<file path="config.mk">
export PLATFORM = ihp-sg13g2
export DESIGN_NAME = fifo_uart_tx_flat
export DESIGN_NICKNAME = d
export VERILOG_FILES = /design/src/rtl/fifo_uart_tx_if.sv /design/src/rtl/fifo_uart_tx.sv /design/src/flat_wrapper.sv
export SDC_FILE = /design/constraint.sdc
export NUM_CORES = 1
export LEC_CHECK = 0
export BUFFER_PORTS_ARGS = -buffer_cell sg13g2_buf_2
export CORE_MARGIN = 22
export CORE_UTILIZATION = 55
export CTS_BUF_LIST = sg13g2_buf_2
export CTS_CLUSTER_SIZE = 8
export DETAILED_ROUTE_END_ITERATION = 6
export PLACE_DENSITY = 0.86
export SYNTH_ARGS = -nofsm -noshare
export SYNTH_HDL_FRONTEND = slang
export SYNTH_SLANG_ARGS = --single-unit
</file>
<file path="constraint.sdc">
create_clock -name clk -period 1.7 [get_ports clk]
set_input_delay 0.34 -clock clk [delete_from_list [all_inputs] [get_ports clk]]
set_output_delay 0.34 -clock clk [all_outputs]
set_load 0.05 [all_outputs]
</file>
<file path="src/rtl/fifo_uart_tx_if.sv">
// ---------------------------------------------------------------------------
// fifo_uart_tx_if
//   Read-port bundle between the 80x8 single-clock FIFO and its serial
//   consumer (fifo_uart_tx).
//
//   Signals
//     fifo_rd     one-cycle pop strobe, driven by the consumer
//     fifo_empty  FIFO empty flag, driven by the FIFO
//     fifo_dout   registered FIFO read data, driven by the FIFO
//
//   Modports
//     master  consumer side (the transmitter): drives fifo_rd
//     slave   FIFO side: drives fifo_empty and fifo_dout
// ---------------------------------------------------------------------------
interface fifo_uart_tx_if;
    logic       fifo_rd;
    logic       fifo_empty;
    logic [7:0] fifo_dout;

    modport master (
        output fifo_rd,
        input  fifo_empty,
        input  fifo_dout
    );

    modport slave (
        input  fifo_rd,
        output fifo_empty,
        output fifo_dout
    );
endinterface

</file>
<file path="src/rtl/fifo_uart_tx.sv">
// ---------------------------------------------------------------------------
// fifo_uart_tx
//   FIFO-draining serial transmitter. Whenever it is enabled and the FIFO
//   is non-empty it pops one byte, waits for the registered FIFO read data,
//   and sends the byte as an asynchronous UART frame: one start bit, eight
//   data bits LSB first, an optional parity bit and one or two stop bits.
//
//   Parameters
//     CLKS_PER_BIT  clk cycles per serial bit (4..65535)
//     CNT_W         baud counter width, must hold CLKS_PER_BIT-1
//     RD_LAT        cycles from the fifo_rd cycle to valid fifo_dout (>= 1)
//     PARITY_EN     1 inserts a parity bit after D7
//     PARITY_ODD    0 even parity, 1 odd parity
//     STOP_BITS     number of stop bits, 1 or 2
//
//   Ports
//     clk         system clock, rising edge
//     rst         synchronous reset, active-high
//     enable      1 allows new frames; 0 finishes the current frame then idles
//     fifo        FIFO read port (master modport: fifo_rd out,
//                 fifo_empty / fifo_dout in)
//     tx_serial   serial line, idle high
//     tx_busy     high from the pop cycle through the last stop cycle
//     frame_done  one-cycle pulse in the last cycle of the final stop bit
// ---------------------------------------------------------------------------
module fifo_uart_tx #(
    parameter int CLKS_PER_BIT = 16,
    parameter int CNT_W        = 16,
    parameter int RD_LAT       = 2,
    parameter int PARITY_EN    = 0,
    parameter int PARITY_ODD   = 0,
    parameter int STOP_BITS    = 1
) (
    input  logic                  clk,
    input  logic                  rst,
    input  logic                  enable,
    fifo_uart_tx_if.master        fifo,
    output logic                  tx_serial,
    output logic                  tx_busy,
    output logic                  frame_done
);

    typedef enum logic [2:0] {
        S_IDLE,
        S_POP,
        S_WAIT,
        S_START,
        S_DATA,
        S_PARITY,
        S_STOP
    } state_t;

    localparam logic [CNT_W-1:0] BIT_LAST  = CNT_W'(CLKS_PER_BIT - 1);
    localparam logic [CNT_W-1:0] DONE_CNT  = CNT_W'(CLKS_PER_BIT - 2);
    localparam logic [CNT_W-1:0] WAIT_LAST = CNT_W'(RD_LAT - 1);
    localparam logic [2:0]       STOP_LAST = 3'(STOP_BITS - 1);
    localparam logic             ODD_SEL   = (PARITY_ODD != 0);
    localparam logic             PAR_ON    = (PARITY_EN != 0);

    state_t           state;
    logic [CNT_W-1:0] baud_cnt;
    logic [2:0]       bit_idx;
    logic [7:0]       shift_reg;
    logic             parity_bit;

    // Whole transmitter in one registered FSM. Every output is a flop that
    // is loaded on the edge entering the state it belongs to, so the line
    // value, the pop strobe and the busy flag all line up with the state
    // without any combinational path from inputs.
    //
    // baud_cnt is shared: it times RD_LAT in WAIT and each serial bit in
    // START/DATA/PARITY/STOP, and is cleared on every state or bit change.
    // bit_idx counts data bits in DATA and stop bits in STOP.
    //
    // The shift register drops its LSB after every data bit, so the next
    // line value is always shift_reg[1] at a data-bit boundary. Parity is
    // computed once, from the byte as it is latched.
    //
    // frame_done is loaded one cycle before the final stop cycle so that the
    // registered pulse lands exactly in that last cycle.
    always_ff @(posedge clk) begin
        if (rst) begin
            state        <= S_IDLE;
            baud_cnt     <= '0;
            bit_idx      <= '0;
            shift_reg    <= '0;
            parity_bit   <= 1'b0;
            fifo.fifo_rd <= 1'b0;
            tx_serial    <= 1'b1;
            tx_busy      <= 1'b0;
            frame_done   <= 1'b0;
        end else begin
            fifo.fifo_rd <= 1'b0;
            frame_done   <= 1'b0;

            case (state)
                S_IDLE: begin
                    tx_serial <= 1'b1;
                    tx_busy   <= 1'b0;
                    baud_cnt  <= '0;
                    bit_idx   <= '0;
                    // fifo_empty is only trusted here; IDLE is always at
                    // least two cycles after the previous pop.
                    if (enable && !fifo.fifo_empty) begin
                        state        <= S_POP;
                        fifo.fifo_rd <= 1'b1;
                        tx_busy      <= 1'b1;
                    end
                end

                S_POP: begin
                    state    <= S_WAIT;
                    baud_cnt <= '0;
                end

                S_WAIT: begin
                    if (baud_cnt == WAIT_LAST) begin
                        shift_reg  <= fifo.fifo_dout;
                        parity_bit <= (^fifo.fifo_dout) ^ ODD_SEL;
                        state      <= S_START;
                        tx_serial  <= 1'b0;
                        baud_cnt   <= '0;
                    end else begin
                        baud_cnt <= baud_cnt + 1'b1;
                    end
                end

                S_START: begin
                    if (baud_cnt == BIT_LAST) begin
                        state     <= S_DATA;
                        tx_serial <= shift_reg[0];
                        bit_idx   <= '0;
                        baud_cnt  <= '0;
                    end else begin
                        baud_cnt <= baud_cnt + 1'b1;
                    end
                end

                S_DATA: begin
                    if (baud_cnt == BIT_LAST) begin
                        baud_cnt <= '0;
                        if (bit_idx == 3'd7) begin
                            bit_idx <= '0;
                            if (PAR_ON) begin
                                state     <= S_PARITY;
                                tx_serial <= parity_bit;
                            end else begin
                                state     <= S_STOP;
                                tx_serial <= 1'b1;
                            end
                        end else begin
                            bit_idx   <= bit_idx + 1'b1;
                            shift_reg <= {1'b0, shift_reg[7:1]};
                            tx_serial <= shift_reg[1];
                        end
                    end else begin
                        baud_cnt <= baud_cnt + 1'b1;
                    end
                end

                S_PARITY: begin
                    if (baud_cnt == BIT_LAST) begin
                        state     <= S_STOP;
                        tx_serial <= 1'b1;
                        bit_idx   <= '0;
                        baud_cnt  <= '0;
                    end else begin
                        baud_cnt <= baud_cnt + 1'b1;
                    end
                end

                S_STOP: begin
                    tx_serial <= 1'b1;
                    if (bit_idx == STOP_LAST && baud_cnt == DONE_CNT) begin
                        frame_done <= 1'b1;
                    end
                    if (baud_cnt == BIT_LAST) begin
                        baud_cnt <= '0;
                        if (bit_idx == STOP_LAST) begin
                            state   <= S_IDLE;
                            bit_idx <= '0;
                            tx_busy <= 1'b0;
                        end else begin
                            bit_idx <= bit_idx + 1'b1;
                        end
                    end else begin
                        baud_cnt <= baud_cnt + 1'b1;
                    end
                end

                default: begin
                    state     <= S_IDLE;
                    tx_serial <= 1'b1;
                    tx_busy   <= 1'b0;
                end
            endcase
        end
    end

endmodule

</file>
<file path="src/flat_wrapper.sv">
// flat-port wrapper written by rule: the top's interface ports become plain ports
module fifo_uart_tx_flat 
#(
    parameter int CLKS_PER_BIT = 16,
    parameter int CNT_W        = 16,
    parameter int RD_LAT       = 2,
    parameter int PARITY_EN    = 0,
    parameter int PARITY_ODD   = 0,
    parameter int STOP_BITS    = 1
)
  (clk, rst, enable, tx_serial, tx_busy, frame_done, fifo_fifo_rd, fifo_fifo_empty, fifo_fifo_dout);
  fifo_uart_tx_if fifo_i ();
  input  logic clk;
  input  logic rst;
  input  logic enable;
  output logic tx_serial;
  output logic tx_busy;
  output logic frame_done;
  output wire logic [$bits(fifo_i.fifo_rd)-1:0] fifo_fifo_rd;
  input wire logic [$bits(fifo_i.fifo_empty)-1:0] fifo_fifo_empty;
  input wire logic [$bits(fifo_i.fifo_dout)-1:0] fifo_fifo_dout;
  assign fifo_fifo_rd = fifo_i.fifo_rd;
  assign fifo_i.fifo_empty = fifo_fifo_empty;
  assign fifo_i.fifo_dout = fifo_fifo_dout;
  fifo_uart_tx #(.CLKS_PER_BIT(CLKS_PER_BIT), .CNT_W(CNT_W), .RD_LAT(RD_LAT), .PARITY_EN(PARITY_EN), .PARITY_ODD(PARITY_ODD), .STOP_BITS(STOP_BITS)) u_core (.clk(clk), .rst(rst), .enable(enable), .fifo(fifo_i), .tx_serial(tx_serial), .tx_busy(tx_busy), .frame_done(frame_done));
endmodule
</file>
<file path="ihp-sg13g2_excerpts/config.mk">
# From ihp-sg13g2/config.mk (excerpt)
# A value set with ?= is a default, which the design's own settings replace.
export DONT_USE_CELLS += \
sg13g2_lgcp_1 \
sg13g2_sighold \
sg13g2_slgcp_1 \
sg13g2_dfrbp_2
export IO_PLACER_V ?= Metal2
export IO_PLACER_H ?= Metal3
export CORE_MARGIN ?= 17.5
export PLACE_DENSITY ?= 0.65
export MIN_ROUTING_LAYER    ?= Metal2
export MAX_ROUTING_LAYER    ?= Metal5
</file>
<file path="ihp-sg13g2_excerpts/tech.lef">
# From ihp-sg13g2/lef/sg13g2_tech.lef (excerpt)
LAYER Metal1
  TYPE ROUTING ;
  DIRECTION HORIZONTAL ;
  PITCH 0.42 ;
  WIDTH 0.16 ;
END Metal1
LAYER Metal2
  TYPE ROUTING ;
  DIRECTION VERTICAL ;
  PITCH 0.48 ;
  WIDTH 0.20 ;
END Metal2
LAYER Metal3
  TYPE ROUTING ;
  DIRECTION HORIZONTAL ;
  PITCH 0.42 ;
  WIDTH 0.20 ;
END Metal3
LAYER Metal4
  TYPE ROUTING ;
  DIRECTION VERTICAL ;
  PITCH 0.48 ;
  WIDTH 0.20 ;
END Metal4
LAYER Metal5
  TYPE ROUTING ;
  DIRECTION HORIZONTAL ;
  PITCH 0.42 ;
  WIDTH 0.20 ;
END Metal5
# From ihp-sg13g2/lef/sg13g2_stdcell.lef (excerpt)
SITE CoreSite
  CLASS CORE ;
  SIZE 0.48 BY 3.78 ;
END CoreSite
</file>
<file path="ihp-sg13g2_excerpts/setRC.tcl">
# From ihp-sg13g2/setRC.tcl (excerpt)
# kohm/um and pF/um, for estimates until the routed wires are extracted.
set_layer_rc -layer Metal2 -resistance 2.53519E-03 -capacitance 1.69121E-04
set_layer_rc -layer Metal3 -resistance 1.54329E-03 -capacitance 1.82832E-04
set_layer_rc -layer Metal4 -resistance 6.31424E-04 -capacitance 1.66454E-04
set_layer_rc -layer Metal5 -resistance 6.84051E-04 -capacitance 8.57431E-05
set_wire_rc -signal -resistance 2.07259E-03 -capacitance 1.73072E-04
set_wire_rc -clock -resistance 2.48603E-03 -capacitance 1.44812E-04
</file>
<file path="ihp-sg13g2_excerpts/cells.lib">
/* Parts of the Liberty data used for synthesis and timing (excerpt, values as in the source). It
   holds, for a selection of cell families, the type with the most instances after synthesis of the
   first run. Some cells of the worst setup path after layout of the first run are included. Some of
   that path's arcs have their delay table, in full. Where several tables fit an arc's edges, the
   slowest sets its delay; tables that set no delay on this path are left out. Everything else is
   left out. */
/* ihp-sg13g2/lib/sg13g2_stdcell_typ_1p20V_25C.lib */
library (sg13g2_stdcell_typ_1p20V_25C) {
  delay_model : table_lookup;
  capacitive_load_unit (1,pf);
  leakage_power_unit : "1pW";
  time_unit : "1ns";
  voltage_unit : "1V";
  nom_temperature : 25;
  nom_voltage : 1.2;
  operating_conditions (sg13g2_stdcell_typ_1p20V_25C) {
    process : 1;
    temperature : 25;
    voltage : 1.2;
  }
  lu_table_template (TIMING_DELAY_7x7ds1) {
    variable_1 : input_net_transition;
    variable_2 : total_output_net_capacitance;
  }
  cell (sg13g2_a21oi_1) {
    area : 9.072;
    cell_leakage_power : 114.477;
    pin (Y) {
      direction : "output";
      function : "!((A1*A2)+B1)";
    }
    pin (A1) {
      direction : "input";
      capacitance : 0.00301392;
    }
    pin (A2) {
      direction : "input";
      capacitance : 0.00304949;
    }
    pin (B1) {
      direction : "input";
      capacitance : 0.00287829;
    }
  }
  cell (sg13g2_a221oi_1) {
    area : 14.5152;
    pin (Y) {
      direction : "output";
      function : "!((A1*A2)+(B1*B2)+C1)";
      timing () {
        related_pin : "B2";
        timing_sense : negative_unate;
        timing_type : combinational;
        when : "(A1 * !A2 * B1 * !C1)";
        cell_rise (TIMING_DELAY_7x7ds1) {
          index_1 ("0.0186, 0.0966, 0.174, 0.3294, 0.6408, 1.263, 2.5074");
          index_2 ("0.001, 0.0234, 0.039, 0.0648, 0.108, 0.18, 0.3");
          values ( \
            "0.107336, 0.3069, 0.444153, 0.670791, 1.05023, 1.68157, 2.73412", \
            "0.136267, 0.33759, 0.475176, 0.70241, 1.08132, 1.71433, 2.76564", \
            "0.157489, 0.364341, 0.502094, 0.729024, 1.10886, 1.74051, 2.79396", \
            "0.190059, 0.415989, 0.55627, 0.784059, 1.16386, 1.79589, 2.8489", \
            "0.23475, 0.5061, 0.657984, 0.894278, 1.27707, 1.90975, 2.9628", \
            "0.292029, 0.639331, 0.81966, 1.08393, 1.48967, 2.13348, 3.18669", \
            "0.375875, 0.83052, 1.06028, 1.38107, 1.84952, 2.54799, 3.6347" \
          );
        }
      }
    }
    pin (A1) {
      direction : "input";
      capacitance : 0.00296655;
    }
    pin (A2) {
      direction : "input";
      capacitance : 0.00300247;
    }
    pin (B1) {
      direction : "input";
      capacitance : 0.00292453;
    }
    pin (B2) {
      direction : "input";
      capacitance : 0.00302059;
    }
    pin (C1) {
      direction : "input";
      capacitance : 0.0028559;
    }
  }
  cell (sg13g2_dfrbpq_1) {
    area : 48.9888;
    cell_leakage_power : 510.516;
    pin (Q) {
      direction : "output";
      function : "IQ";
      timing () {
        related_pin : "CLK";
        timing_sense : non_unate;
        timing_type : rising_edge;
        cell_fall (TIMING_DELAY_7x7ds1) {
          index_1 ("0.0186, 0.0966, 0.174, 0.3294, 0.6408, 1.263, 2.5074");
          index_2 ("0.001, 0.0234, 0.039, 0.0648, 0.108, 0.18, 0.3");
          values ( \
            "0.154285, 0.209118, 0.243731, 0.300859, 0.396453, 0.555453, 0.820278", \
            "0.191894, 0.246853, 0.281603, 0.338701, 0.434144, 0.593605, 0.857955", \
            "0.217177, 0.272107, 0.306819, 0.363899, 0.459339, 0.618299, 0.883161", \
            "0.253708, 0.308658, 0.343414, 0.400468, 0.495945, 0.654813, 0.919667", \
            "0.304544, 0.359502, 0.394272, 0.451322, 0.546755, 0.705678, 0.97054", \
            "0.373717, 0.428682, 0.463415, 0.520528, 0.615938, 0.774976, 1.03977", \
            "0.460282, 0.51517, 0.549932, 0.607023, 0.702482, 0.861511, 1.12629" \
          );
        }
      }
    }
    pin (CLK) {
      direction : "input";
      capacitance : 0.00276968;
    }
    pin (D) {
      direction : "input";
      capacitance : 0.00141962;
    }
    pin (RESET_B) {
      direction : "input";
      capacitance : 0.00508666;
    }
    ff (IQ,IQN) {
      clear : "RESET_B'";
      clocked_on : "CLK";
      next_state : "D";
    }
  }
  cell (sg13g2_nand2_1) {
    area : 7.2576;
    cell_leakage_power : 81.2456;
    pin (Y) {
      direction : "output";
      function : "!(A*B)";
    }
    pin (A) {
      direction : "input";
      capacitance : 0.00288593;
    }
    pin (B) {
      direction : "input";
      capacitance : 0.00297812;
    }
  }
  cell (sg13g2_nand4_1) {
    area : 10.8864;
    pin (Y) {
      direction : "output";
      function : "!(A*B*C*D)";
      timing () {
        related_pin : "A";
        timing_sense : negative_unate;
        timing_type : combinational;
        cell_fall (TIMING_DELAY_7x7ds1) {
          index_1 ("0.0186, 0.0966, 0.174, 0.3294, 0.6408, 1.263, 2.5074");
          index_2 ("0.001, 0.0234, 0.039, 0.0648, 0.108, 0.18, 0.3");
          values ( \
            "0.0571422, 0.23621, 0.358715, 0.560983, 0.899797, 1.46363, 2.40448", \
            "0.0832838, 0.269501, 0.392465, 0.595222, 0.934148, 1.49842, 2.43911", \
            "0.101703, 0.302745, 0.426483, 0.629321, 0.968394, 1.53301, 2.47339", \
            "0.128065, 0.362824, 0.492718, 0.69756, 1.03638, 1.60097, 2.54196", \
            "0.166688, 0.458366, 0.607765, 0.829731, 1.17673, 1.74079, 2.68016", \
            "0.222943, 0.598115, 0.783269, 1.04512, 1.43144, 2.02012, 2.9652", \
            "0.306275, 0.798252, 1.03454, 1.36326, 1.83016, 2.50546, 3.51282" \
          );
        }
      }
    }
    pin (A) {
      direction : "input";
      capacitance : 0.00287103;
    }
    pin (B) {
      direction : "input";
      capacitance : 0.00301034;
    }
    pin (C) {
      direction : "input";
      capacitance : 0.00302907;
    }
    pin (D) {
      direction : "input";
      capacitance : 0.00299934;
    }
  }
  cell (sg13g2_nor2_1) {
    area : 7.2576;
    cell_leakage_power : 82.9235;
    pin (Y) {
      direction : "output";
      function : "!(A+B)";
    }
    pin (A) {
      direction : "input";
      capacitance : 0.00304068;
    }
    pin (B) {
      direction : "input";
      capacitance : 0.00291906;
    }
  }
}
</file>
==> Word level (Yosys, flattened, before mapping) <==
Index checks and enable logic that the tools add are counted.
{ "totals": {"inputBits": 12, "output_inout_bits": 4, "elab_cells": 86, "regBits": 34} }
{ "classes": {"reduce_logical": 19, "n_bitwise": 4, "add_sub_neg": 2, "eq_ne": 20, "mux": 33} }
{ "ops": {"columns": ["op", "count"], "rows": [
  ["$pmux W16 S3", 1],
  ["$mux W3", 13],
  ["$eq A16 B4 Y1 const B", 2],
  ["$mux W16", 2],
  ["$mux W8", 3],
  ["$pmux W3 S7", 1],
  ["$ne A2 B1 Y1 const B", 9],
  ["$add A16 B1 Y16 const B", 1],
  ["$eq A16 B1 Y1 const B", 1],
  ["$pmux W8 S2", 1],
  ["$eq A3 B3 Y1 const B", 4],
  ["$pmux W3 S4", 1],
  ["$mux W1", 9],
  ["$reduce_and A4 Y1", 2],
  ["$reduce_and A8 Y1", 1],
  ["$reduce_or A2 Y1", 4],
  ["$eq A3 B2 Y1 const B", 2],
  ["$logic_not A3 Y1", 2],
  ["$pmux W1 S5", 1],
  ["$reduce_and A5 Y1", 1],
  ["$reduce_or A5 Y1", 1],
  ["$not A1 Y1", 4],
  ["$reduce_bool A4 Y1", 1],
  ["$reduce_or A4 Y1", 1],
  ["9 further kinds", 10]
]} }

==> Longest topological paths before layout <==
Gate-level depths: netlist of the first run.
{ "depth": {"depth_word": 4, "depth_mapped": 8, "depth_no_buf": 5} }

==> Worst setup path after synthesis of the first run <==
No wires, ideal clock.
{ "synth_path": {"path_type": "register to register", "from": "reg u_core.baud_cnt[11]", "to": "reg u_core.shift_reg[1]", "required_time_ps": 1571, "setup_slack_ps": 290, "period_less_slack_ps": 1410, "arrival_time_ps": 1281, "stages_incl_launch_ff": 7, "n_path_buf": 1, "setup_time_ps": 129, "path_cell_list": "dfrbpq_1 > nor4_2 > nand4_1 > a221oi_1 > buf_2 > and4_1 > nor3_2"} }
{ "synth_between": {"elab_chain_len": 3, "elab_cells_between_ends": 5, "cone_classes": "eq/ne: 4; reduce/logical: 1"} }
{ "synth_lines": {"columns": ["element", "line_no", "source"], "rows": [
  ["start, declared", "fifo_uart_tx.sv:61", "logic [CNT_W-1:0] baud_cnt;"],
  ["start signal, assigned", "fifo_uart_tx.sv:124", "baud_cnt <= baud_cnt + 1'b1;"],
  ["start signal, assigned", "fifo_uart_tx.sv:135", "baud_cnt <= baud_cnt + 1'b1;"],
  ["start signal, assigned", "fifo_uart_tx.sv:157", "baud_cnt <= baud_cnt + 1'b1;"],
  ["$eq A16 B1 Y1 or $eq A16 B4 Y1 (tied branches)", "fifo_uart_tx.sv:117, fifo_uart_tx.sv:140", null],
  ["$ne A2 B1 Y1 (no line)", null, null],
  ["$reduce_and A4 Y1 (no line) (*)", null, null],
  ["end signal, assigned", "fifo_uart_tx.sv:118", "shift_reg <= fifo.fifo_dout;"],
  ["end signal, assigned", "fifo_uart_tx.sv:153", "shift_reg <= {1'b0, shift_reg[7:1]};"],
  ["end, declared", "fifo_uart_tx.sv:63", "logic [7:0] shift_reg;"]
]} }
Mark *: on every way between the ends. The rest lies on a longest branch, timed or not.
A chain may end at the register's enable or synchronous reset.

==> Final worst setup path of the first run <==
{ "layout_path": {"from": "reg u_core.baud_cnt[9]", "to": "reg u_core.shift_reg[3]"} }
The elaborated chain is that of the path after synthesis.

==> Cells and area after synthesis of the first run, for the excerpt's cell types <==
{ "synth_cells_by_type": {"columns": ["cell_type", "count", "area_um2"], "rows": [
  ["dfrbpq_1", 34, 1665.6],
  ["nand2_1", 30, 217.7],
  ["nor2_1", 28, 203.2],
  ["a21oi_1", 21, 190.5],
  ["nand4_1", 9, 98.0],
  ["a221oi_1", 2, 29.0],
  ["types not in the excerpt (23)", 115, 1268.2],
  ["all cells", 239, 3672.3]
]} }

==> Slew, load and delay along the final worst setup path of the first run <==
With extracted wires. A load is pins plus wire; the timer also models wire resistance, so a delay can differ from the table's value at that load.
{ "layout_path_start": {"path_type": "register to register", "launch_clk_at_ns": 0.2469} }
{ "layout_arcs": {"columns": ["cell_type", "arc", "edge_in_out", "wire_delay_in_ns", "in_slew_ns", "fanout", "output_load_pF", "arc_delay_ns"], "rows": [
  ["dfrbpq_1", "CLK->Q", "rise->fall", 0.0000, 0.0601, 8, 0.0379, 0.2612],
  ["nor4_2", "C->Y", "fall->rise", 0.0003, 0.1212, 5, 0.0223, 0.2506],
  ["nand4_1", "A->Y", "rise->fall", 0.0003, 0.2422, 2, 0.0087, 0.1878],
  ["a221oi_1", "B2->Y", "fall->rise", 0.0001, 0.1563, 3, 0.0123, 0.2563],
  ["buf_1", "A->X", "rise->rise", 0.0001, 0.2186, 8, 0.0346, 0.2108],
  ["and4_1", "D->X", "rise->rise", 0.0004, 0.1472, 1, 0.0088, 0.2103],
  ["nor3_2", "C->Y", "rise->fall", 0.0001, 0.0596, 1, 0.0040, 0.0375]
]} }
{ "layout_capture": {"arrival_time_ns": 1.6628, "required_time_ns": 1.8275, "setup_slack_ns": 0.1647} }

==> results of run 1 <==
Yosys cell counts, drive strengths merged:
cell,n
a21o,1
a21oi,21
a221oi,2
a22oi,2
and2,5
and3,3
and4,10
buf,11
dfrbpq,34
inv,9
mux2,1
nand2,30
nand2b,4
nand3,10
nand3b,1
nand4,9
nor2,28
nor2b,3
nor3,16
nor4,8
o21ai,12
or2,3
or4,1
tiehi,1
xnor2,4
xor2,10
where the power goes:
group | switching, W | total, W | internal (W)
clock network | 0.000188 | 0.000303 | 0.000115
logic | 0.0000958 | 0.000150 | 0.0000541
registers | 0.0000134 | 0.00112 | 0.00111
worst paths after layout:
kind / end / cells past startpoint / from
setup / recovery: u_core.shift_reg[3]$_SDFFE_PP0P_ / 6 / u_core.baud_cnt[9]$_SDFFE_PP0P_
hold / removal: u_core.fifo.fifo_rd$_SDFF_PP0_ / 3 / enable
setup reg to reg: u_core.shift_reg[3]$_SDFFE_PP0P_ / 6 / u_core.baud_cnt[9]$_SDFFE_PP0P_
hold reg to reg: u_core.fifo.fifo_rd$_SDFF_PP0_ / 1 / u_core.state[2]$_SDFFE_PP0P_
layer usage:
| layer | routed length [um] | track usage [%] | vias up |
|---|---|---|---|
| Metal3 | 2471 | 7.769 | 52 |
| Metal1 | - | - | 966 |
| Metal4 | 303 | 0.02996 | 2 |
| Metal2 | 3620 | 17.11 | 793 |
| Metal5 | 23 | 0 | - |
logic make-up after synthesis:
| logic type | count (synthesis) |
|---|---|
| AOI/OAI and AO/OA | 38 |
| xor gates and xnor gates | 14 |
| muxes | 1 |
| and+or+nand+nor | 131 |
| other | 1 |
| buffers and inverters | 20 |
| DFF | 34 |
metrics by stage:
stage / setup slack [ns] / hold slack (ns) / cell area, um^2 / instances / power (W)
floorplan: 0.2899 / 0.2850 / 3912 / 272 / 0.001247
global placement: 0.3207 / 0.2926 / 4088 / 293 / 0.001286
detailed placement: 0.2169 / 0.2976 / 4088 / 293 / 0.001289
CTS: 0.2045 / 0.2749 / 4202 / 308 / 0.001585
global route: 0.05771 / 0.2663 / 4202 / 308 / 0.001640
finish: 0.1647 / 0.2913 / 4202 / 308 / 0.001576
layout make-up:
class | instances | area, um^2 | area share [%]
clock buffers | 9 | 81.65 | 1.943
clock inverters | 6 | 32.66 | 0.7772
inverters | 9 | 48.99 | 1.166
multi-input cells | 184 | 1867 | 44.43
flip-flops and latches | 34 | 1666 | 39.64
tie cells | 34 | 246.8 | 5.872
repair buffers | 32 | 259.5 | 6.174
worst max-delay path: cells and delay by family (launching register included):
family          cells  cell delay [ns]
flops               1             0.26
compound gates      1             0.26
simple gates        4             0.69
buf+inv             1             0.21
==> results.py, run 1 <==
metrics = {
    "setup_path": {
        "critical_path_required_ns": 1.83,
        "startpoint_type": "flop",
        "path_class": "reg -> reg",
        "rrSetupSlack_ns": 0.16,
        "slowest_delay_ns": 0.26,
        "critical_path.max_fanout": 8,
        "path_cells": "nor4_2 -> nand4_1 -> a221oi_1 -> buf_1 -> and4_1 -> nor3_2",
        "crit_slowest_cell": "dfrbpq_1",
        "crit_arrival_ns": 1.66,
        "crit_path_end_kind": "flop",
    },
    "job": {
        "cap_violations": 0,
    },
    "global_routing": {
        "grt_pass1_wl_um": 10430,
        "grt_pass1_vias": 1751,
        "grt_max_degree": 9,
        "antenna_found_initial": 0,
        "grt_overflow": 0,
        "track_usage_pct": 5.916,
    },
    "die": {
        "io_pins": 16,
        "dieWidth_um": 125.7,
        "die_area_um2": 15800,
        "taps": 0,
        "num_rows": 21,
        "initial_core_util_pct": 56.69,
        "coreArea_um2": 6477,
        "die_h_um": 125.7,
    },
    "detailed_routing": {
        "routed_wl_um": 6419,
        "drcViolationCount": 0,
        "drt-wirelength-per-cell_um": 20.84,
        "detail-route-antenna-nets": 0,
        "firstDrtPassIters": 4,
        "vias": 1813,
        "vias_per_cell": 5.886,
        "first_iter_violations": 99,
    },
    "min_path": {
        "hold_path.class": "in -> reg",
    },
    "yosys": {
        "synth-seq-cells": 34,
        "yosys.area_share.simple_pct": 34.93,
        "synth-xor-area-share_pct": 5.534,
        "synth_top_area_cell": "dfrbpq_1",
        "synth_comb_area_leader": "simple AND/OR/NAND/NOR gates",
        "synth-seq-area-share_pct": 45.36,
        "synth_compound_area_share_pct": 9.880,
        "synthCells": 239,
        "synth_area_leaders": "dfrbpq_1 (45%), nand2_1 (5.9%), nor2_1 (5.5%), a21oi_1 (5.2%), and4_1 (4.0%)",
        "yosysTopAreaCellShare_pct": 45.36,
        "yosysWarnings": 1,
        "syn_area_per_cell_um2": 15.37,
        "synth_cell_types": 29,
        "synth.cell_area_um2": 3672,
        "muxShareOfSynthArea_pct": 0.4941,
    },
    "cts": {
        "cts_setup_buffers": 0,
        "htreeDepth": 3,
        "numCtsBuffers": 9,
        "cts_resized": 0,
        "numClockSinks": 34,
        "clk_pin_slew_worst_paths_ns": 0.06,
        "clkLatencyLatePin_ns": 0.25,
        "cts.path.max_buffers": 2,
        "cts_tree": "built",
        "ctsHoldBuffers": 0,
        "clock_tree.root_cell": "buf_2",
    },
    "sta": {
        "drv_fanout": 0,
        "drv_slew": 0,
        "tightest_slew_ns": 0.3564,
        "setup_violations": 0,
        "timing.setup.tns_ns": 0,
        "clock_skew_ns": 0.01574,
        "period_minus_slack_ns": 1.535,
        "max_slew_margin_pct": 85.79,
        "rsz0062_at_grt": "false",
        "max_freq_ghz": 0.6513,
        "min_period_over_period_pct": 90.31,
        "hold_viol": 0,
    },
    "placed_design": {
        "gp_congestion": 0.5023,
        "dp_hpwl_um": 4890,
        "port_buffers": 15,
    },
    "cells_and_area": {
        "fin_util_pct": 64.87,
        "drive_gt1_share_pct": 11.36,
        "syn_to_final_growth_pct": 14.43,
        "final_cell_mix": "dfrbpq_1 (34), tiehi (34), nand2_1 (30)",
        "n_fill_cell": 345,
        "diodes": 0,
        "largest_reg_flops": 16,
        "fin_nets": 316,
    },
    "status": {
        "status": "finished, final reports clean",
    },
    "power": {
        "power.density_nw_per_um2": 375.0,
        "ir_drop_uv": 4875,
        "p_leak_nw": 154.8,
    },
}
Note: power is estimated with default switching activity, not from simulation.
==> run 2: changes to the inputs <==
--- a/config.mk
+++ b/config.mk
@@ -7,11 +7,12 @@
 export LEC_CHECK = 0
 export BUFFER_PORTS_ARGS = -buffer_cell sg13g2_buf_2
 export CORE_MARGIN = 22
-export CORE_UTILIZATION = 55
+export CORE_UTILIZATION = 50
 export CTS_BUF_LIST = sg13g2_buf_2
 export CTS_CLUSTER_SIZE = 8
 export DETAILED_ROUTE_END_ITERATION = 6
-export PLACE_DENSITY = 0.86
+export PLACE_DENSITY = 0.8
+export RECOVER_POWER = 50
 export SYNTH_ARGS = -nofsm -noshare
 export SYNTH_HDL_FRONTEND = slang
 export SYNTH_SLANG_ARGS = --single-unit
==> constraint.sdc (replaced) <==
create_clock -name clk -period 1.74 [get_ports clk]
set_input_delay 0.348 -clock clk [delete_from_list [all_inputs] [get_ports clk]]
set_output_delay 0.348 -clock clk [all_outputs]
set_load 0.05 [all_outputs]
==> results.py, run 2 (synthesis results as in run 1) <==
metrics = {
    "job": {
        "cap_violations": 0,
    },
    "cells_and_area": {
        "diodes": 0,
        "regArea_um2": 1666,
        "final_cell_mix": "dfrbpq_1 (34), tiehi (34), nand2_1 (30)",
        "drive_gt1_share_pct": 10.13,
        "syn_to_final_growth_pct": 13.83,
        "largest_reg_flops": 16,
        "layoutNonFillerInstCount": 306,
        "multi_input_comb_area_um2": 1867,
        "fin_nets": 314,
        "n_fill_cell": 401,
    },
    "global_routing": {
        "track_usage_pct": 5.559,
        "antenna_found_initial": 0,
        "grt_max_degree": 9,
        "grt_pass1_vias": 1819,
        "grt_pass1_wl_um": 10750,
        "grt_overflow": 0,
    },
    "die": {
        "taps": 0,
        "die_area_um2": 16820,
        "die_h_um": 129.7,
        "initial_core_util_pct": 51.69,
        "coreArea_um2": 7105,
        "dieWidth_um": 129.7,
        "io_pins": 16,
        "num_rows": 22,
    },
    "placed_design": {
        "gp_congestion": 0.4838,
        "dp_hpwl_um": 4846,
        "dp_cells": 291,
        "port_buffers": 15,
    },
    "setup_path": {
        "crit_path_end_kind": "flop",
        "critical_path.max_fanout": 8,
        "crit_arrival_ns": 1.72,
        "path_class": "reg -> reg",
        "critical_path_required_ns": 1.89,
        "rrSetupSlack_ns": 0.16,
        "startpoint_type": "flop",
    },
    "detailed_routing": {
        "detail-route-antenna-nets": 0,
        "vias": 1790,
        "routed_wl_um": 6361,
        "drt-wirelength-per-cell_um": 20.79,
        "drcViolationCount": 0,
        "vias_per_cell": 5.850,
        "firstDrtPassIters": 4,
        "first_iter_violations": 133,
    },
    "sta": {
        "max_slew_margin_pct": 85.44,
        "setup_violations": 0,
        "max_freq_ghz": 0.6333,
        "drv_slew": 0,
        "drv_fanout": 0,
        "tightest_slew_ns": 0.3651,
        "rsz0062_at_grt": "false",
        "clock_skew_ns": 0.01092,
        "min_period_over_period_pct": 90.75,
        "hold_viol": 0,
        "period_minus_slack_ns": 1.579,
        "timing.setup.tns_ns": 0,
    },
    "cts": {
        "clock_tree.root_cell": "buf_2",
        "ctsHoldBuffers": 0,
        "clkLatencyLatePin_ns": 0.26,
        "cts_setup_buffers": 0,
        "cts_tree": "built",
        "cts_resized": 0,
        "cts.path.max_buffers": 2,
        "numCtsBuffers": 9,
        "clk_pin_slew_worst_paths_ns": 0.06,
        "htreeDepth": 3,
        "numClockSinks": 34,
    },
    "min_path": {
        "hold_path.class": "in -> reg",
    },
    "power": {
        "power.density_nw_per_um2": 370.6,
        "ir_drop_uv": 2837,
        "p_leak_nw": 193.0,
    },
    "status": {
        "status": "finished, final reports clean",
    },
}
run 2: cell types whose count changed in the layout (fill, tap and decap cells not counted), sizes merged:
cell  delta
buf      -2
run 2: worst paths after layout:
path / cells past startpoint / from / endpoint
worst max-delay path: 6 / u_core.baud_cnt[5]$_SDFFE_PP0P_ / u_core.shift_reg[3]$_SDFFE_PP0P_
worst min-delay path: 3 / enable / u_core.fifo.fifo_rd$_SDFF_PP0_
worst max register to register: 6 / u_core.baud_cnt[5]$_SDFFE_PP0P_ / u_core.shift_reg[3]$_SDFFE_PP0P_
worst min register to register: 2 / u_core.shift_reg[2]$_SDFFE_PP0P_ / u_core.shift_reg[2]$_SDFFE_PP0P_
run 2: power by group:
group          total, W  internal, W  switching (W)
combinational  0.000147    0.0000514      0.0000952
sequential      0.00109      0.00108      0.0000117
clock          0.000308     0.000112       0.000195
run 2: per-layer routing:
| metal | up-vias | wire length (um) | GRT usage [%] |
|---|---|---|---|
| Metal1 | 961 | - | - |
| Metal2 | 784 | 3551 | 15.57 |
| Metal3 | 45 | 2550 | 7.673 |
| Metal4 | 0 | 259 | 0 |
| Metal5 | - | 0 | 0 |
run 2: cell type report:
class,instances,area share [%]
Sequential cell,34,39.84
Tie cell,34,5.903
Clock inverter,6,0.7812
Clock buffer,9,1.953
Multi-Input combinational cell,184,44.66
Timing Repair Buffer,30,5.686
Inverter,9,1.172
run 2: worst max-delay path, cell delays in order, from the launching register on:
cell and delay (ns):
dfrbpq_1 0.24, nor4_2 0.25, nand4_1 0.27, a221oi_1 0.27
buf_1 0.21, and4_1 0.20, nor3_2 0.03
run 2: metrics by stage:
step	total power [W]	util (%)	hold slack, ns	setup slack (ns)	instance area (um^2)
floorplan	0.001218	-	0.2850	0.3299	3912
global placement	0.001255	57.33	0.2939	0.2396	4073
detailed placement	0.001260	57.33	0.2994	0.1787	4073
CTS	0.001559	58.94	0.2969	0.1476	4188
global route	0.001611	58.84	0.2792	0.0003435	4180
finish	0.001549	58.84	0.3113	0.1610	4180
==> run 3: changes to the inputs <==
--- a/config.mk
+++ b/config.mk
@@ -6,12 +6,14 @@
 export NUM_CORES = 1
 export LEC_CHECK = 0
 export BUFFER_PORTS_ARGS = -buffer_cell sg13g2_buf_2
+export CELL_PAD_IN_SITES_DETAIL_PLACEMENT = 0
+export CELL_PAD_IN_SITES_GLOBAL_PLACEMENT = 1
 export CORE_MARGIN = 22
-export CORE_UTILIZATION = 50
+export CORE_UTILIZATION = 49
 export CTS_BUF_LIST = sg13g2_buf_2
 export CTS_CLUSTER_SIZE = 8
 export DETAILED_ROUTE_END_ITERATION = 6
-export PLACE_DENSITY = 0.8
+export PLACE_DENSITY = 0.93
 export RECOVER_POWER = 50
 export SYNTH_ARGS = -nofsm -noshare
 export SYNTH_HDL_FRONTEND = slang
==> results.py, run 3 (synthesis results as in run 1) <==
metrics = {
    "job": {
        "cap_violations": 0,
    },
    "status": {
        "status": "finished, final reports clean",
    },
    "cells_and_area": {
        "drive_gt1_share_pct": 10.36,
        "n_fill_cell": 415,
        "diodes": 0,
        "syn_to_final_growth_pct": 14.87,
        "fin_util_pct": 58.71,
        "largest_reg_flops": 16,
        "fin_nets": 317,
        "final_cell_mix": "dfrbpq_1 (34), tiehi (34), nand2_1 (30)",
    },
    "sta": {
        "timing.setup.tns_ns": 0,
        "rsz0062_at_grt": "false",
        "setup_violations": 0,
        "finalWorstSetupSlack_ns": 0.1616,
        "min_period_over_period_pct": 90.71,
        "hold_viol": 0,
        "max_slew_margin_pct": 84.06,
        "clock_skew_ns": 0.009035,
        "tightest_slew_ns": 0.3996,
        "drv_slew": 0,
        "holdWs_ns": 0.3092,
        "period_minus_slack_ns": 1.578,
        "drv_fanout": 0,
        "max_freq_ghz": 0.6336,
    },
    "setup_path": {
        "reg2reg_depth": 6,
        "critical_path.max_fanout": 8,
        "crit_slowest_cell": "a221oi_1",
        "r2r-start": "u_core.baud_cnt[11]$_SDFFE_PP0P_",
        "crit_arrival_ns": 1.71,
        "path_cells": "nor4_2 -> nand4_1 -> a221oi_1 -> buf_8 -> and4_1 -> nor3_2",
        "crit_path_end_kind": "flop",
        "startpoint_type": "flop",
        "r2r_end": "u_core.shift_reg[3]$_SDFFE_PP0P_",
        "slowest_delay_ns": 0.40,
        "path_class": "reg -> reg",
        "critical_path_required_ns": 1.87,
        "rrSetupSlack_ns": 0.16,
    },
    "power": {
        "sw_frac_of_total_pct": 18.88,
        "p_clk_share_pct": 19.2,
        "internal_power_w": 0.001251,
        "power_switching_w": 0.0002912,
        "power_w": 0.001542,
        "power.density_nw_per_um2": 365.6,
        "p_leak_nw": 195.6,
        "comb_power_share_pct": 9.7,
        "seqPwrFrac_pct": 71.1,
        "ir_drop_uv": 3167,
    },
    "cts": {
        "clock_tree.root_cell": "buf_2",
        "clk_pin_slew_worst_paths_ns": 0.06,
        "cts_setup_buffers": 0,
        "cts.path.max_buffers": 2,
        "numCtsBuffers": 9,
        "cts_tree": "built",
        "htreeDepth": 3,
        "cts_resized": 0,
        "clkLatencyLatePin_ns": 0.25,
        "ctsHoldBuffers": 0,
        "numClockSinks": 34,
    },
    "die": {
        "io_pins": 16,
        "num_rows": 22,
        "initial_core_util_pct": 51.11,
        "die_h_um": 130.6,
        "taps": 0,
        "dieWidth_um": 130.6,
        "coreArea_um2": 7185,
        "die_area_um2": 17050,
    },
    "detailed_routing": {
        "firstDrtPassIters": 4,
        "drcViolationCount": 0,
        "vias_per_cell": 5.793,
        "vias": 1790,
        "drt-wirelength-per-cell_um": 20.35,
        "routed_wl_um": 6287,
        "first_iter_violations": 49,
        "detail-route-antenna-nets": 0,
    },
    "placed_design": {
        "dp_hpwl_um": 4793,
        "port_buffers": 15,
        "place_worst_setup_slack_ns": 0.1527,
        "gp_congestion": 0.4797,
    },
    "global_routing": {
        "grt_overflow": 0,
        "grt_pass1_wl_um": 10470,
        "grt_max_degree": 9,
        "grt_pass1_vias": 1827,
        "track_usage_pct": 5.392,
        "antenna_found_initial": 0,
    },
    "min_path": {
        "min_to": "u_core.fifo.fifo_rd$_SDFF_PP0_",
        "worstHoldPathCells": 3,
        "hp-start": "enable",
        "hold_path.class": "in -> reg",
    },
}
run 3: layout make-up:
cell class	instances	area, um^2	share of cell area, %
inverters	9	48.99	1.161
multi-input cells	184	1867	44.26
clock inverters	6	32.66	0.7742
flip-flops and latches	34	1666	39.48
repair buffers	33	275.8	6.538
tie cells	34	246.8	5.849
clock buffers	9	81.65	1.935
run 3: critical path: cells and delay by family (launching register included):
family	cells	cell delay [ns]
simple gates	4	0.66
flops	1	0.22
compound gates	1	0.40
buf+inv	1	0.18
run 3: worst max-delay path by stage:
stage	startpoint	end	slack (ns)	cells past startpoint
after CTS	u_core.baud_cnt[11]$_SDFFE_PP0P_	u_core.shift_reg[3]$_SDFFE_PP0P_	0.16	6
after floorplan	u_core.baud_cnt[11]$_SDFFE_PP0P_	u_core.shift_reg[1]$_SDFFE_PP0P_	0.33	6
after global placement	u_core.baud_cnt[11]$_SDFFE_PP0P_	u_core.shift_reg[3]$_SDFFE_PP0P_	0.22	6
after detailed placement	u_core.baud_cnt[11]$_SDFFE_PP0P_	u_core.shift_reg[3]$_SDFFE_PP0P_	0.15	6
after global routing	u_core.baud_cnt[11]$_SDFFE_PP0P_	u_core.shift_reg[3]$_SDFFE_PP0P_	0.01	6
final	u_core.baud_cnt[11]$_SDFFE_PP0P_	u_core.shift_reg[3]$_SDFFE_PP0P_	0.16	6
run 3: metal layers:
layer   GRT usage, %  wire, um  vias up  share of wire [%]
Metal1             -         -      966                  -
Metal2         14.71      3552      786                 56
Metal3         7.743      2551       38                 41
Metal4             0       183        0                2.9
Metal5             0         0        -                  0
run 3: power by group through the flow:
stage          Clock, W  Combinational, W  Sequential (W)
3_3_place_gp          0          0.000147         0.00111
2_1_floorplan         0         0.0000998         0.00112
5_1_grt        0.000343          0.000169         0.00110
4_1_cts        0.000313          0.000150         0.00110
6_report       0.000296          0.000150         0.00110
3_5_place_dp          0          0.000150         0.00111
run 3: per-stage QoR:
| stage | instance area [um^2] | instances |
|---|---|---|
| global placement | 4111 | 294 |
| global route | 4218 | 309 |
| finish | 4218 | 309 |
| CTS | 4226 | 309 |
| floorplan | 3912 | 272 |
| detailed placement | 4111 | 294 |
